<file path="src/rtl/risc16_mc_ctrl.sv">
// Multi-cycle RiSC-16 control unit: FETCH/DECODE/EXEC/MEM/WB sequencer with an
// 8x16 register file, driving external instruction memory, data memory and ALU.
module risc16_mc_ctrl (
  input  logic        clk,
  input  logic        reset_n,
  output logic        imem_req,
  output logic [15:0] imem_addr,
  input  logic        imem_ack,
  input  logic [15:0] imem_rdata,
  output logic        dmem_req,
  output logic        dmem_we,
  output logic [15:0] dmem_addr,
  output logic [15:0] dmem_wdata,
  input  logic        dmem_ack,
  input  logic [15:0] dmem_rdata,
  output logic [15:0] alu_src1,
  output logic [15:0] alu_src2,
  output logic [1:0]  alu_func,
  input  logic [15:0] alu_out,
  input  logic        alu_eq,
  output logic [15:0] pc,
  output logic        halt
);

  typedef enum logic [2:0] {
    S_FETCH, S_DECODE, S_EXEC, S_MEM, S_WB, S_HALT
  } state_e;

  typedef enum logic [2:0] {
    OP_ADD  = 3'b000, OP_ADDI = 3'b001, OP_NAND = 3'b010, OP_LUI  = 3'b011,
    OP_SW   = 3'b100, OP_LW   = 3'b101, OP_BEQ  = 3'b110, OP_JALR = 3'b111
  } op_e;

  localparam logic [1:0] FN_ADD  = 2'b00;
  localparam logic [1:0] FN_NAND = 2'b01;
  localparam logic [1:0] FN_LUI  = 2'b10;
  localparam logic [1:0] FN_PASS = 2'b11;

  state_e      state_q, state_d;
  logic [15:0] pc_q, pc_d;
  logic [15:0] ir_q, ir_d;
  logic [15:0] opa_q, opa_d;
  logic [15:0] opb_q, opb_d;
  logic [15:0] res_q, res_d;
  logic        z_q, z_d;
  logic [15:0] rf_q [8];
  logic        wr_en;
  logic [15:0] wr_data;

  op_e         op;
  logic [2:0]  ra, rb, rc;
  logic [15:0] simm;
  logic [9:0]  imm10;
  logic [15:0] r_a, r_b, r_c;
  logic        is_halt;

  assign op    = op_e'(ir_q[15:13]);
  assign ra    = ir_q[12:10];
  assign rb    = ir_q[9:7];
  assign rc    = ir_q[2:0];
  assign simm  = {{9{ir_q[6]}}, ir_q[6:0]};
  assign imm10 = ir_q[9:0];

  // r0 is hard-wired to zero on the read side; its storage is never written.
  assign r_a = (ra == 3'd0) ? 16'h0000 : rf_q[ra];
  assign r_b = (rb == 3'd0) ? 16'h0000 : rf_q[rb];
  assign r_c = (rc == 3'd0) ? 16'h0000 : rf_q[rc];

  assign is_halt = (op == OP_JALR) && (ra == 3'd0) && (rb == 3'd0) && (ir_q[6:0] != 7'd0);

  // NOTE: every variable gets a default before the case so no path leaves it
  // unassigned, which would otherwise infer a latch.
  always_comb begin
    state_d = state_q;
    pc_d    = pc_q;
    ir_d    = ir_q;
    opa_d   = opa_q;
    opb_d   = opb_q;
    res_d   = res_q;
    z_d     = z_q;
    wr_en   = 1'b0;
    wr_data = res_q;
    case (state_q)
      S_FETCH: if (imem_ack) begin
        ir_d    = imem_rdata;
        state_d = S_DECODE;
      end
      S_DECODE: begin
        opa_d = (op == OP_BEQ) ? r_a : r_b;
        case (op)
          OP_ADD, OP_NAND: opb_d = r_c;
          OP_BEQ:          opb_d = r_b;
          OP_SW:           opb_d = r_a;
          default:         opb_d = 16'h0000;
        endcase
        state_d = S_EXEC;
      end
      S_EXEC: begin
        res_d = alu_out;
        z_d   = alu_eq;
        if (is_halt)                        state_d = S_HALT;
        else if (op == OP_LW || op == OP_SW) state_d = S_MEM;
        else                                state_d = S_WB;
      end
      S_MEM: if (dmem_ack) begin
        if (op == OP_LW) res_d = dmem_rdata;
        state_d = S_WB;
      end
      S_WB: begin
        state_d = S_FETCH;
        pc_d    = pc_q + 16'd1;
        case (op)
          OP_ADD, OP_ADDI, OP_NAND, OP_LUI, OP_LW: wr_en = 1'b1;
          OP_JALR: begin
            wr_en   = 1'b1;
            wr_data = pc_q + 16'd1;
            pc_d    = opa_q;
          end
          OP_BEQ:  if (z_q) pc_d = pc_q + 16'd1 + simm;
          default: ;
        endcase
        if (ra == 3'd0) wr_en = 1'b0;
      end
      S_HALT:  ;
      default: state_d = S_FETCH;
    endcase
  end

  // NOTE: sequential state uses non-blocking assignments only, so every
  // register samples the values from before this edge.
  always_ff @(posedge clk or negedge reset_n) begin
    if (!reset_n) begin
      state_q <= S_FETCH;
      pc_q    <= '0;
      ir_q    <= '0;
      opa_q   <= '0;
      opb_q   <= '0;
      res_q   <= '0;
      z_q     <= 1'b0;
      // NOTE: the register file is small and must read zero after reset, so it
      // is built from resettable flops rather than an un-reset RAM.
      for (int i = 0; i < 8; i++) rf_q[i] <= '0;
    end else begin
      state_q <= state_d;
      pc_q    <= pc_d;
      ir_q    <= ir_d;
      opa_q   <= opa_d;
      opb_q   <= opb_d;
      res_q   <= res_d;
      z_q     <= z_d;
      if (wr_en) rf_q[ra] <= wr_data;
    end
  end

  always_comb begin
    alu_src1 = 16'h0000;
    alu_src2 = 16'h0000;
    alu_func = FN_PASS;
    if (state_q == S_EXEC) begin
      case (op)
        OP_ADD:  begin alu_src1 = opa_q; alu_src2 = opb_q; alu_func = FN_ADD;  end
        OP_ADDI: begin alu_src1 = opa_q; alu_src2 = simm;  alu_func = FN_ADD;  end
        OP_NAND: begin alu_src1 = opa_q; alu_src2 = opb_q; alu_func = FN_NAND; end
        OP_LUI:  begin alu_src2 = {imm10, 6'b0};           alu_func = FN_LUI;  end
        OP_LW,
        OP_SW:   begin alu_src1 = opa_q; alu_src2 = simm;  alu_func = FN_ADD;  end
        OP_BEQ:  begin alu_src1 = opa_q; alu_src2 = opb_q; alu_func = FN_ADD;  end
        OP_JALR: begin alu_src1 = opa_q;                   alu_func = FN_PASS; end
        default: ;
      endcase
    end
  end

  // Requests are gated by reset_n so an outstanding access drops the moment
  // reset asserts, without waiting for a clock edge.
  assign imem_req   = reset_n && (state_q == S_FETCH);
  assign imem_addr  = pc_q;
  assign dmem_req   = reset_n && (state_q == S_MEM);
  assign dmem_we    = dmem_req && (op == OP_SW);
  assign dmem_addr  = dmem_req ? res_q : 16'h0000;
  assign dmem_wdata = dmem_we ? opb_q : 16'h0000;
  assign pc         = pc_q;
  assign halt       = (state_q == S_HALT);

endmodule
</file>
<file path="config.mk">
export PLATFORM = ihp-sg13g2
export DESIGN_NAME = risc16_mc_ctrl
export DESIGN_NICKNAME = d
export VERILOG_FILES = /design/src/rtl/risc16_mc_ctrl.sv
export SDC_FILE = /design/constraint.sdc
export NUM_CORES = 1
export LEC_CHECK = 0
export BUFFER_PORTS_ARGS = -buffer_cell sg13g2_buf_2
export CAP_MARGIN = 15
export CORE_AREA = 24 24 227 230
export DETAILED_ROUTE_END_ITERATION = 6
export DIE_AREA = 0 0 251 254
export PLACE_DENSITY = 0.88
export SLEW_MARGIN = 20
export SYNTH_ARGS = -nofsm -noshare
export SYNTH_HDL_FRONTEND = slang
export SYNTH_SLANG_ARGS = --single-unit
</file>
<file path="constraint.sdc">
create_clock -name clk -period 2 [get_ports clk]
set_input_delay 0.1 -clock clk [delete_from_list [all_inputs] [get_ports clk]]
set_output_delay 0.1 -clock clk [all_outputs]
set_load 0.005 [all_outputs]
</file>
==> flow_metrics.tcl, run 1 <==
set metrics [dict create \
    cts_made_buffers 49 \
    netlist_instances 1414 \
    ratio_of_total_power_to_cell_area_nw_per_um2 767.0 \
    num-nets-final 1738 \
    worstPathRequired_ps 2240 \
    wl_per_cell_um 37.08 \
    initial_utilization_pct 60.13 \
    tritoncts_clock_tree "done" \
    static-leakage-power_nw 1028 \
    clkPwrFrac_pct 17.0 \
    metal3RoutedLength_um 26420 \
    place_ws_ps 84.55 \
    grt_first_pass_wirelength_um 93100 \
    arrival_time_at_the_worst_endpoint_ps 2210 \
    violations "fanout limit" \
    drt_first_iter_violations 1362 \
    slew_violations 0 \
    max-slew-margin-rel_pct 83.25 \
    switching_share_pct 33.70 \
    design.portCount 155 \
    chip_height_um 254 \
    cts.clk_slew.worst_paths_ps 30 \
    clock-sinks 196 \
    pwr-share-seq_pct 41.2 \
    first_global_vias 12210 \
    crit_type "flip-flop to flip-flop" \
    holdWs_ps 20.55 \
    startpoint_type "flip-flop" \
    routabilityCongestion 0.5827 \
    h-tree-depth 5 \
    dieArea_sq_um 63750 \
    fin_setup_tns_ps 0 \
    placement_rows 53 \
    ys_ff_latch 196 \
    final_min_period_over_clock_period_pct 98.81 \
    detailedRoute.firstPassIterationCount 5 \
    final-setup-viol-count 0 \
    antenna-diode-count 0 \
    top_layer "Metal5" \
    detail-route-antenna-nets 0 \
    vias_per_cell 7.681 \
    core_sq_um 40580 \
    post_synthesis_cell_area_sq_um 24400 \
    hold_path_class "primary input to flip-flop" \
    routed-via-count 12960 \
    synth_warnings 1 \
    number_of_well_taps 0 \
    timing.final.hold_violations 0 \
    timing.critical_path.mode_cell "a221oi_1" \
    critical-path-slowest-cell "a221oi_1" \
    timing.final.crit_period_ps 1976 \
    post-route-worst-setup-slack_ps 23.86 \
    gr-total-overflow 0 \
    pin_count_of_the_biggest_net_entering_global_routing 17 \
    max_stage_delay_ps 330 \
    grt_use_total_pct 12.60 \
    finClkSkew_ps 22.07 \
    syn_avg_cell_area_sq_um 17.26 \
    worst_setup_path_end_kind "flip-flop" \
    crit_path_cell_trace "and4_2 > nand4_1 > buf_2 > xnor2_1 > nor3_1 > a221oi_1 > a21o_2 > o21ai_1 > a221oi_1" \
    outcome "finished, violations left" \
    maxCapViolations 0 \
    tightest_slew_ps 420.0 \
    number_of_max_fanout_violations_in_the_final_report 1 \
    detailed_place_hpwl_um 46530 \
    remaining_drc_errors 0 \
    clk-insertion-delay-late_ps 390 \
    intPower_mw 14.11 \
    logic_gate_share_of_total_power_pct 41.8 \
    seq_area_frac_synth_pct 39.35 \
    route.layer.metal2.wl_um 28960 \
    finalWirelength_um 62550 \
    synthesis.nets 1467 \
    floorplan.die.width_um 251 \
    vdd.ir_drop.worst_v 0.02028 \
    metal4WireLength_um 6875 \
    layout_overhead_on_the_synthesized_area_pct 13.71 \
    final_standard_cell_utilization_of_the_core_pct 68.38 \
    netSwitchingPower_mw 7.171 \
    place.port_buffers 154 \
    crit_path_max_fanout 7 \
    initial_antenna_violation_count 0 \
    proportion_of_layout_cells_with_a_drive_suffix_above_1_pct 14.40 \
    clock_path_buffers 3 \
    cts-root-buf "buf_8" \
    fmax_mhz 506.0 \
    yosys.cell_types.count 40 \
]
power by group through the flow:
stage	Combinational (mW)	Clock [mW]	Sequential [mW]
floorplan	6.96	0	8.04
global placement	8.13	0	8.65
detailed placement	8.39	0	8.73
CTS	8.60	3.60	8.71
global route	9.47	3.77	8.90
finish	8.90	3.62	8.76
through the flow:
stage | instance area, sq um | total power, mW | cells
6_report | 27750 | 21.28 | 1687
5_1_grt | 27750 | 22.15 | 1687
4_1_cts | 27630 | 20.92 | 1677
3_5_place_dp | 25580 | 17.12 | 1591
3_3_place_gp | 25580 | 16.78 | 1591
2_1_floorplan | 24400 | 15.01 | 1414
worst max-delay path, delay by kind of cell, from the launching register on:
kind,cells,cell delay [ps]
AOI/OAI and AO/OA,4,750
and+or+nand+nor,3,520
DFF,1,220
buffers and inverters,1,180
xor gates and xnor gates,1,160
state kept, by name, summed over array words and instances, names as in the netlist:
| name | flops |
|---|---|
| ir_q | 16 |
| state_q | 3 |
| res_q | 16 |
| rf_q | 112 |
| imem_addr | 16 |
| opb_q | 16 |
| z_q | 1 |
| opa_q | 16 |
path summary, 6_finish.rpt:
path | end | slack (ps) | startpoint | cells past startpoint
setup / recovery | imem_addr[12]$_DFFE_PN0P_ | 20 | imem_addr[2]$_DFFE_PN0P_ | 9
hold / removal | res_q[6]$_DFFE_PN0P_ | 20 | dmem_rdata[6] | 3
setup reg to reg | imem_addr[12]$_DFFE_PN0P_ | 20 | imem_addr[2]$_DFFE_PN0P_ | 9
hold reg to reg | opb_q[8]$_DFFE_PN0P_ | 300 | opb_q[8]$_DFFE_PN0P_ | 2
max in group asynchronous | rf_q[16]$_DFFE_PN0P_ | 680 | reset_n | 6
min in group asynchronous | res_q[7]$_DFFE_PN0P_ | 370 | reset_n | 2
cells by family after synthesis:
logic type / count (synthesis) / synth area share, %
AO/OA/AOI/OAI: 296 / 12.36
XOR/XNOR: 26 / 1.547
buffers and inverters: 212 / 7.882
flip-flops: 196 / 39.35
multiplexers: 272 / 23.91
AND/OR/NAND/NOR: 412 / 14.95
timing repair:
| action | 4_1_cts | 5_1_grt |
|---|---|---|
| gates resized for setup | 0 | 14 |
| endpoints found under the setup margin | 1 | 76 |
| pin swaps | 1 | 5 |
| hold endpoints to repair | 29 | 0 |
| setup buffers | 1 | 10 |
| hold buffers | 32 | 0 |
cells in the mapped netlist:
library cell	count	share of area (%)
buf_4	5	0.30
and4_1	3	0.18
nand2b_1	28	1.0
xnor2_1	21	1.2
a21o_2	1	0.059
and3_1	7	0.36
and2_2	1	0.045
buf_16	2	0.37
buf_1	147	4.4
mux4_1	45	7.0
o21ai_1	101	3.8
nand3b_1	8	0.42
mux2_1	227	17
nor3_1	37	1.4
or2_1	3	0.11
a21oi_1	90	3.3
nand2_2	1	0.045
and4_2	2	0.13
a21oi_2	1	0.059
xor2_1	5	0.30
nor3_2	3	0.20
or4_1	6	0.36
and2_1	65	2.4
nor4_2	1	0.089
nand4_1	7	0.31
inv_1	18	0.40
buf_2	24	0.89
or3_2	1	0.059
a21o_1	8	0.42
a221oi_1	33	2.0
nor2b_1	35	1.3
a22oi_1	62	2.8
nor4_1	12	0.54
buf_8	16	1.5
nand3_1	27	1.0
nor2_1	73	2.2
or3_1	2	0.10
dfrbpq_1	196	39
or2_2	1	0.045
nand2_1	89	2.6
routing by layer:
layer | vias up | track usage [%]
Metal5 | - | 0.03825
Metal3 | 984 | 18.68
Metal4 | 32 | 1.352
Metal2 | 6147 | 31.68
Metal1 | 5795 | -
layout by cell type (no fill, tap or decap), types with 7 or more instances in the layout:
cell	Yosys	layout
buf_1	147	210
nor2b_1	35	34
mux4_1	45	45
a21oi_1	90	90
and2_1	65	64
nand2b_1	28	27
o21ai_1	101	101
buf_2	24	171
nand2_1	89	89
nand3b_1	8	8
dlygate4sd3_1	0	32
buf_16	2	16
nor4_1	12	11
a221oi_1	33	33
nor3_1	37	37
nor2_1	73	73
dfrbpq_1	196	192
a22oi_1	62	62
mux2_1	227	226
nand3_1	27	27
a21o_1	8	8
and3_1	7	7
buf_8	16	33
inv_1	18	22
xnor2_1	21	21
nand4_1	7	7
final cells by class:
class,count,area (sq um)
inverters,18,97.98
flip-flops and latches,196,9609
clock inverters,4,21.77
multi-input cells,1006,12900
fillers,1724,12830
repair buffers,414,3612
clock buffers,49,1504
Note: power is estimated with default switching activity, not from simulation.
==> inputs of run 2 (changes only) <==
--- a/config.mk
+++ b/config.mk
@@ -7,10 +7,11 @@
 export LEC_CHECK = 0
 export BUFFER_PORTS_ARGS = -buffer_cell sg13g2_buf_2
 export CAP_MARGIN = 15
-export CORE_AREA = 24 24 227 230
+export CORE_AREA = 24 24 177 293
+export CTS_BUF_LIST = sg13g2_buf_8
 export DETAILED_ROUTE_END_ITERATION = 6
-export DIE_AREA = 0 0 251 254
-export PLACE_DENSITY = 0.88
+export DIE_AREA = 0 0 201 317
+export PLACE_DENSITY = 0.89
 export SLEW_MARGIN = 20
 export SYNTH_ARGS = -nofsm -noshare
 export SYNTH_HDL_FRONTEND = slang
==> flow_metrics.tcl, run 2 (synthesis gave the netlist of run 1 again) <==
set metrics [dict create \
    violations "fanout limit" \
    pin_count_of_the_biggest_net_entering_global_routing 17 \
    fmax_mhz 511.7 \
    outcome "finished, violations left" \
    sequential_cell_area_sq_um 9602 \
    max-slew-margin-rel_pct 80.24 \
    final_min_period_over_clock_period_pct 97.71 \
    first_global_vias 12130 \
    timing.final.crit_period_ps 1954 \
    dieArea_sq_um 63720 \
    finClkSkew_ps 11.95 \
    critical-path-slowest-cell "dfrbpq_1" \
    slew_violations 0 \
    max_stage_delay_ps 250 \
    tightest_slew_ps 495.5 \
    final_cell_mix "227 x mux2_1, 201 x buf_1, 196 x dfrbpq_1, 179 x buf_2, 101 x o21ai_1" \
    registers.top_by_ff_count "rf_q" \
    timing.final.hold_violations 0 \
    nFillCells 1728 \
    vias_per_cell 7.953 \
    metal3RoutedLength_um 22820 \
    fin_setup_tns_ps 0 \
    proportion_of_layout_cells_with_a_drive_suffix_above_1_pct 15.09 \
    routabilityCongestion 0.5707 \
    antenna-diode-count 0 \
    static-leakage-power_nw 1034 \
    remaining_drc_errors 0 \
    gr-total-overflow 0 \
    h-tree-depth 5 \
    crit_type "flip-flop to flip-flop" \
    number_of_max_fanout_violations_in_the_final_report 1 \
    number_of_well_taps 0 \
    core_sq_um 40390 \
    worstPathRequired_ps 2190 \
    design.portCount 155 \
    floorplan.die.width_um 201 \
    detailedRoute.firstPassIterationCount 7 \
    tritoncts_clock_tree "done" \
    cts-root-buf "buf_8" \
    holdWs_ps 69.26 \
    placement_rows 70 \
    total_power_mw 20.81 \
    routed-via-count 13340 \
    layout_overhead_on_the_synthesized_area_pct 11.70 \
    largest_reg_flops 112 \
    wl_per_cell_um 38.97 \
    cts.clk_slew.worst_paths_ps 30 \
    cts_made_buffers 49 \
    clock_path_buffers 3 \
    clock-sinks 196 \
    final_design_area_no_fill_sq_um 27260 \
    final_standard_cell_utilization_of_the_core_pct 67.49 \
    route.layer.metal2.wl_um 30010 \
    finalWirelength_um 65350 \
    vdd.ir_drop.worst_v 0.01784 \
    crit_path_cell_trace "and4_2 > nand4_1 > buf_4 > nor3_1 > nand3_1 > xor2_1 > o21ai_1 > buf_1 > mux2_1" \
    chip_height_um 317 \
    num-nets-final 1728 \
    hold_path_class "primary input to flip-flop" \
    worst_setup_path_end_kind "flip-flop" \
    layout.cells.most_common "mux2_1" \
    place.port_buffers 154 \
    drt_first_iter_violations 1442 \
    arrival_time_at_the_worst_endpoint_ps 2140 \
    initial_antenna_violation_count 0 \
    ratio_of_total_power_to_cell_area_nw_per_um2 763.5 \
    initial_utilization_pct 60.42 \
    clk-insertion-delay-late_ps 310 \
    grt_first_pass_wirelength_um 95020 \
    crit_path_max_fanout 8 \
    metal4WireLength_um 12400 \
    maxCapViolations 0 \
    detail-route-antenna-nets 0 \
    multiInputGateArea_sq_um 12900 \
    detailed_place_hpwl_um 49510 \
    startpoint_type "flip-flop" \
    grt_use_total_pct 13.25 \
    final-setup-viol-count 0 \
    placed_area_sq_um 25640 \
]
[run 2: metrics by stage]
| step | instances | worst slack [ps] |
|---|---|---|
| 2_1_floorplan | 1414 | 242.5 |
| 4_1_cts | 1667 | 40.63 |
| 3_5_place_dp | 1591 | -63.20 |
| 5_1_grt | 1677 | -24.84 |
| 6_report | 1677 | 45.84 |
| 3_3_place_gp | 1591 | 24.10 |
[run 2: critical path: cells and delay by family, from the launching register on]
kind / cells / cell delay, ps
AOI/OAI and AO/OA: 1 / 140
xor gates and xnor gates: 1 / 190
buffers and inverters: 2 / 330
DFF: 1 / 250
muxes: 1 / 160
and+or+nand+nor: 4 / 750
[run 2: path summary, 6_finish.rpt]
| path | start | endpoint | slack (ps) | depth (start not counted) |
|---|---|---|---|---|
| worst max-delay path | imem_addr[0]$_DFFE_PN0P_ | rf_q[31]$_DFFE_PN0P_ | 50 | 9 |
| worst min-delay path | alu_out[1] | res_q[1]$_DFFE_PN0P_ | 70 | 3 |
| worst max register to register | imem_addr[0]$_DFFE_PN0P_ | rf_q[31]$_DFFE_PN0P_ | 50 | 9 |
| worst min register to register | opb_q[7]$_DFFE_PN0P_ | opb_q[7]$_DFFE_PN0P_ | 320 | 2 |
| max in group asynchronous | reset_n | rf_q[81]$_DFFE_PN0P_ | 900 | 5 |
| min in group asynchronous | reset_n | imem_addr[0]$_DFFE_PN0P_ | 240 | 2 |
[run 2: repair_timing]
action	in CTS	in global routing
setup buffers	6	10
hold endpoints to repair	17	0
hold buffers	17	0
resized for setup	1	9
endpoints found under the setup margin	9	68
pin swaps	1	4
[run 2: where the power goes]
group	internal, mW	switching, mW
sequential	7.46	1.26
clock	1.80	1.10
combinational	4.30	4.89
[run 2: layout make-up]
type                    count  area share, %
clock inverters             4        0.07988
flip-flops and latches    196          35.23
clock buffers              49          4.240
inverters                  18         0.3594
repair buffers            404          12.77
multi-input cells        1006          47.33
[run 2: layer usage]
| metal | global-route usage [%] | up-vias | part of all wire (%) |
|---|---|---|---|
| Metal4 | 4.343 | 23 | 19 |
| Metal3 | 15.53 | 1347 | 35 |
| Metal5 | 0 | - | 0.19 |
| Metal2 | 35.43 | 6174 | 46 |
| Metal1 | - | 5794 | - |
==> inputs of run 3 (changes only) <==
--- a/config.mk
+++ b/config.mk
@@ -7,11 +7,12 @@
 export LEC_CHECK = 0
 export BUFFER_PORTS_ARGS = -buffer_cell sg13g2_buf_2
 export CAP_MARGIN = 15
-export CORE_AREA = 24 24 177 293
+export CORE_AREA = 24 24 174 289
 export CTS_BUF_LIST = sg13g2_buf_8
 export DETAILED_ROUTE_END_ITERATION = 6
-export DIE_AREA = 0 0 201 317
-export PLACE_DENSITY = 0.89
+export DIE_AREA = 0 0 198 313
+export PLACE_DENSITY = 0.86
+export RECOVER_POWER = 100
 export SLEW_MARGIN = 20
 export SYNTH_ARGS = -nofsm -noshare
 export SYNTH_HDL_FRONTEND = slang
==> constraint.sdc (replaced) <==
create_clock -name clk -period 2.3 [get_ports clk]
set_input_delay 0.115 -clock clk [delete_from_list [all_inputs] [get_ports clk]]
set_output_delay 0.115 -clock clk [all_outputs]
set_load 0.005 [all_outputs]
==> flow_metrics.tcl, run 3 (synthesis gave the netlist of run 1 again) <==
set metrics [dict create \
    ratio_of_total_power_to_cell_area_nw_per_um2 664.3 \
    placed_area_sq_um 25410 \
    clock-sinks 196 \
    initial_antenna_violation_count 1 \
    final_cell_mix "288 x buf_1, 227 x mux2_1, 196 x dfrbpq_1, 101 x o21ai_1, 90 x a21oi_1" \
    clock_path_buffers 3 \
    cts.clk_slew.worst_paths_ps 30 \
    clk-insertion-delay-late_ps 320 \
    chip_height_um 313 \
    h-tree-depth 5 \
    gr-total-overflow 0 \
    crit_path_max_fanout 7 \
    number_of_max_fanout_violations_in_the_final_report 1 \
    final_design_area_no_fill_sq_um 26670 \
    fmax_mhz 465.6 \
    tightest_slew_ps 565.3 \
    hold_path_class "primary input to flip-flop" \
    tritoncts_clock_tree "done" \
    cts_made_buffers 49 \
    num-nets-final 1689 \
    floorplan.die.width_um 198 \
    initial_utilization_pct 62.47 \
    finalWirelength_um 62750 \
    grt_first_pass_wirelength_um 92230 \
    post-place-cells 1568 \
    grt_use_total_pct 13.20 \
    final_standard_cell_utilization_of_the_core_pct 68.28 \
    static-leakage-power_nw 951.5 \
    outcome "finished, violations left" \
    drt_first_iter_violations 1439 \
    wl_per_cell_um 38.31 \
    layoutNonFillerInstCount 1638 \
    max_stage_delay_ps 300 \
    timing.final.crit_period_ps 2148 \
    design.portCount 155 \
    setup_repair_bufs_after_cts 0 \
    vdd.ir_drop.worst_v 0.01668 \
    number_of_well_taps 0 \
    registers.top_by_ff_count "rf_q" \
    place.port_buffers 154 \
    maxCapViolations 0 \
    placement_rows 69 \
    pin_count_of_the_biggest_net_entering_global_routing 17 \
    dieArea_sq_um 61970 \
    core_sq_um 39060 \
    arrival_time_at_the_worst_endpoint_ps 2320 \
    antenna-diode-count 0 \
    slew_violations 0 \
    grt_setup_unrepaired "false" \
    routabilityCongestion 0.5981 \
    layout_overhead_on_the_synthesized_area_pct 9.302 \
    largest_reg_flops 112 \
    first_global_vias 11750 \
    worstPathRequired_ps 2470 \
    violations "fanout limit" \
    remaining_drc_errors 0 \
    finClkSkew_ps 12.02 \
    detailed_place_hpwl_um 49210 \
    final_min_period_over_clock_period_pct 93.38 \
    critical-path-slowest-cell "nand3_1" \
    final-setup-viol-count 0 \
    proportion_of_layout_cells_with_a_drive_suffix_above_1_pct 7.387 \
    timing.final.hold_violations 0 \
    detailedRoute.firstPassIterationCount 5 \
    fin_setup_tns_ps 0 \
    detail-route-antenna-nets 0 \
    vias_per_cell 7.918 \
    layout.cells.most_common "buf_1" \
    cts-root-buf "buf_8" \
    crit_type "flip-flop to flip-flop" \
    max-slew-margin-rel_pct 77.45 \
    worst_setup_path_end_kind "flip-flop" \
    cts_resized 0 \
    routed-via-count 12970 \
    startpoint_type "flip-flop" \
    crit_path_cell_trace "buf_1 > nand3_1 > nand3_1 > a22oi_1 > or4_1 > a221oi_1 > buf_1 > nor3_1 > o21ai_1 > mux2_1 > o21ai_1" \
]
## run 3: worst paths after layout
kind / depth (start not counted) / endpoint / slack, ps / from
setup / recovery: 11 / imem_addr[15]$_DFFE_PN0P_ / 150 / imem_addr[1]$_DFFE_PN0P_
hold / removal: 3 / state_q[1]$_DFFE_PN0P_ / 60 / dmem_ack
setup reg to reg: 11 / imem_addr[15]$_DFFE_PN0P_ / 150 / imem_addr[1]$_DFFE_PN0P_
hold reg to reg: 2 / opb_q[14]$_DFFE_PN0P_ / 310 / opb_q[14]$_DFFE_PN0P_
max in group asynchronous: 6 / rf_q[66]$_DFFE_PN0P_ / 950 / reset_n
min in group asynchronous: 1 / ir_q[3]$_DFFE_PN0P_ / 200 / reset_n
## run 3: timing repair
action                     in CTS  in global routing
setup endpoints to repair       0                  0
hold endpoints to repair       12                  5
hold buffers                   12                  5
## run 3: worst max-delay path, delay by kind of cell, from the launching register on
kind,cells,cell delay (ps)
buffers and inverters,2,360
multiplexers,1,200
AND/OR/NAND/NOR,4,750
AO/OA/AOI/OAI,4,490
flip-flops,1,210
## run 3: metal layers
layer / GRT usage [%] / part of all wire (%) / vias up / routed length [um]
Metal2: 35.93 / 48 / 6050 / 29940
Metal4: 3.958 / 17 / 29 / 10660
Metal1: - / - / 5709 / -
Metal3: 15.60 / 35 / 1182 / 22080
Metal5: 0 / 0.10 / - / 64
## run 3: final cells by class
type | instances | area [sq um]
clock buffer | 49 | 1156
clock inverter | 4 | 21.77
fill | 1781 | 12390
inverter | 18 | 97.98
multi-input combinational | 1006 | 12880
sequential | 196 | 9602
timing repair buffer | 365 | 2918
## run 3: stage by stage
stage	setup WS, ps	total power, mW	hold slack [ps]
floorplan	542.5	13.05	212.0
global placement	238.5	14.73	299.1
detailed placement	200.1	14.98	300.0
CTS	191.9	17.58	0.8164
global route	22.41	18.47	36.05
finish	152.3	17.72	61.39
## run 3: where the power goes
group | total (mW) | switching, mW | internal [mW]
combinational | 7.55 | 4.02 | 3.53
sequential | 7.60 | 1.11 | 6.49
clock | 2.57 | 0.998 | 1.57
total | 17.7 | 6.13 | 11.6
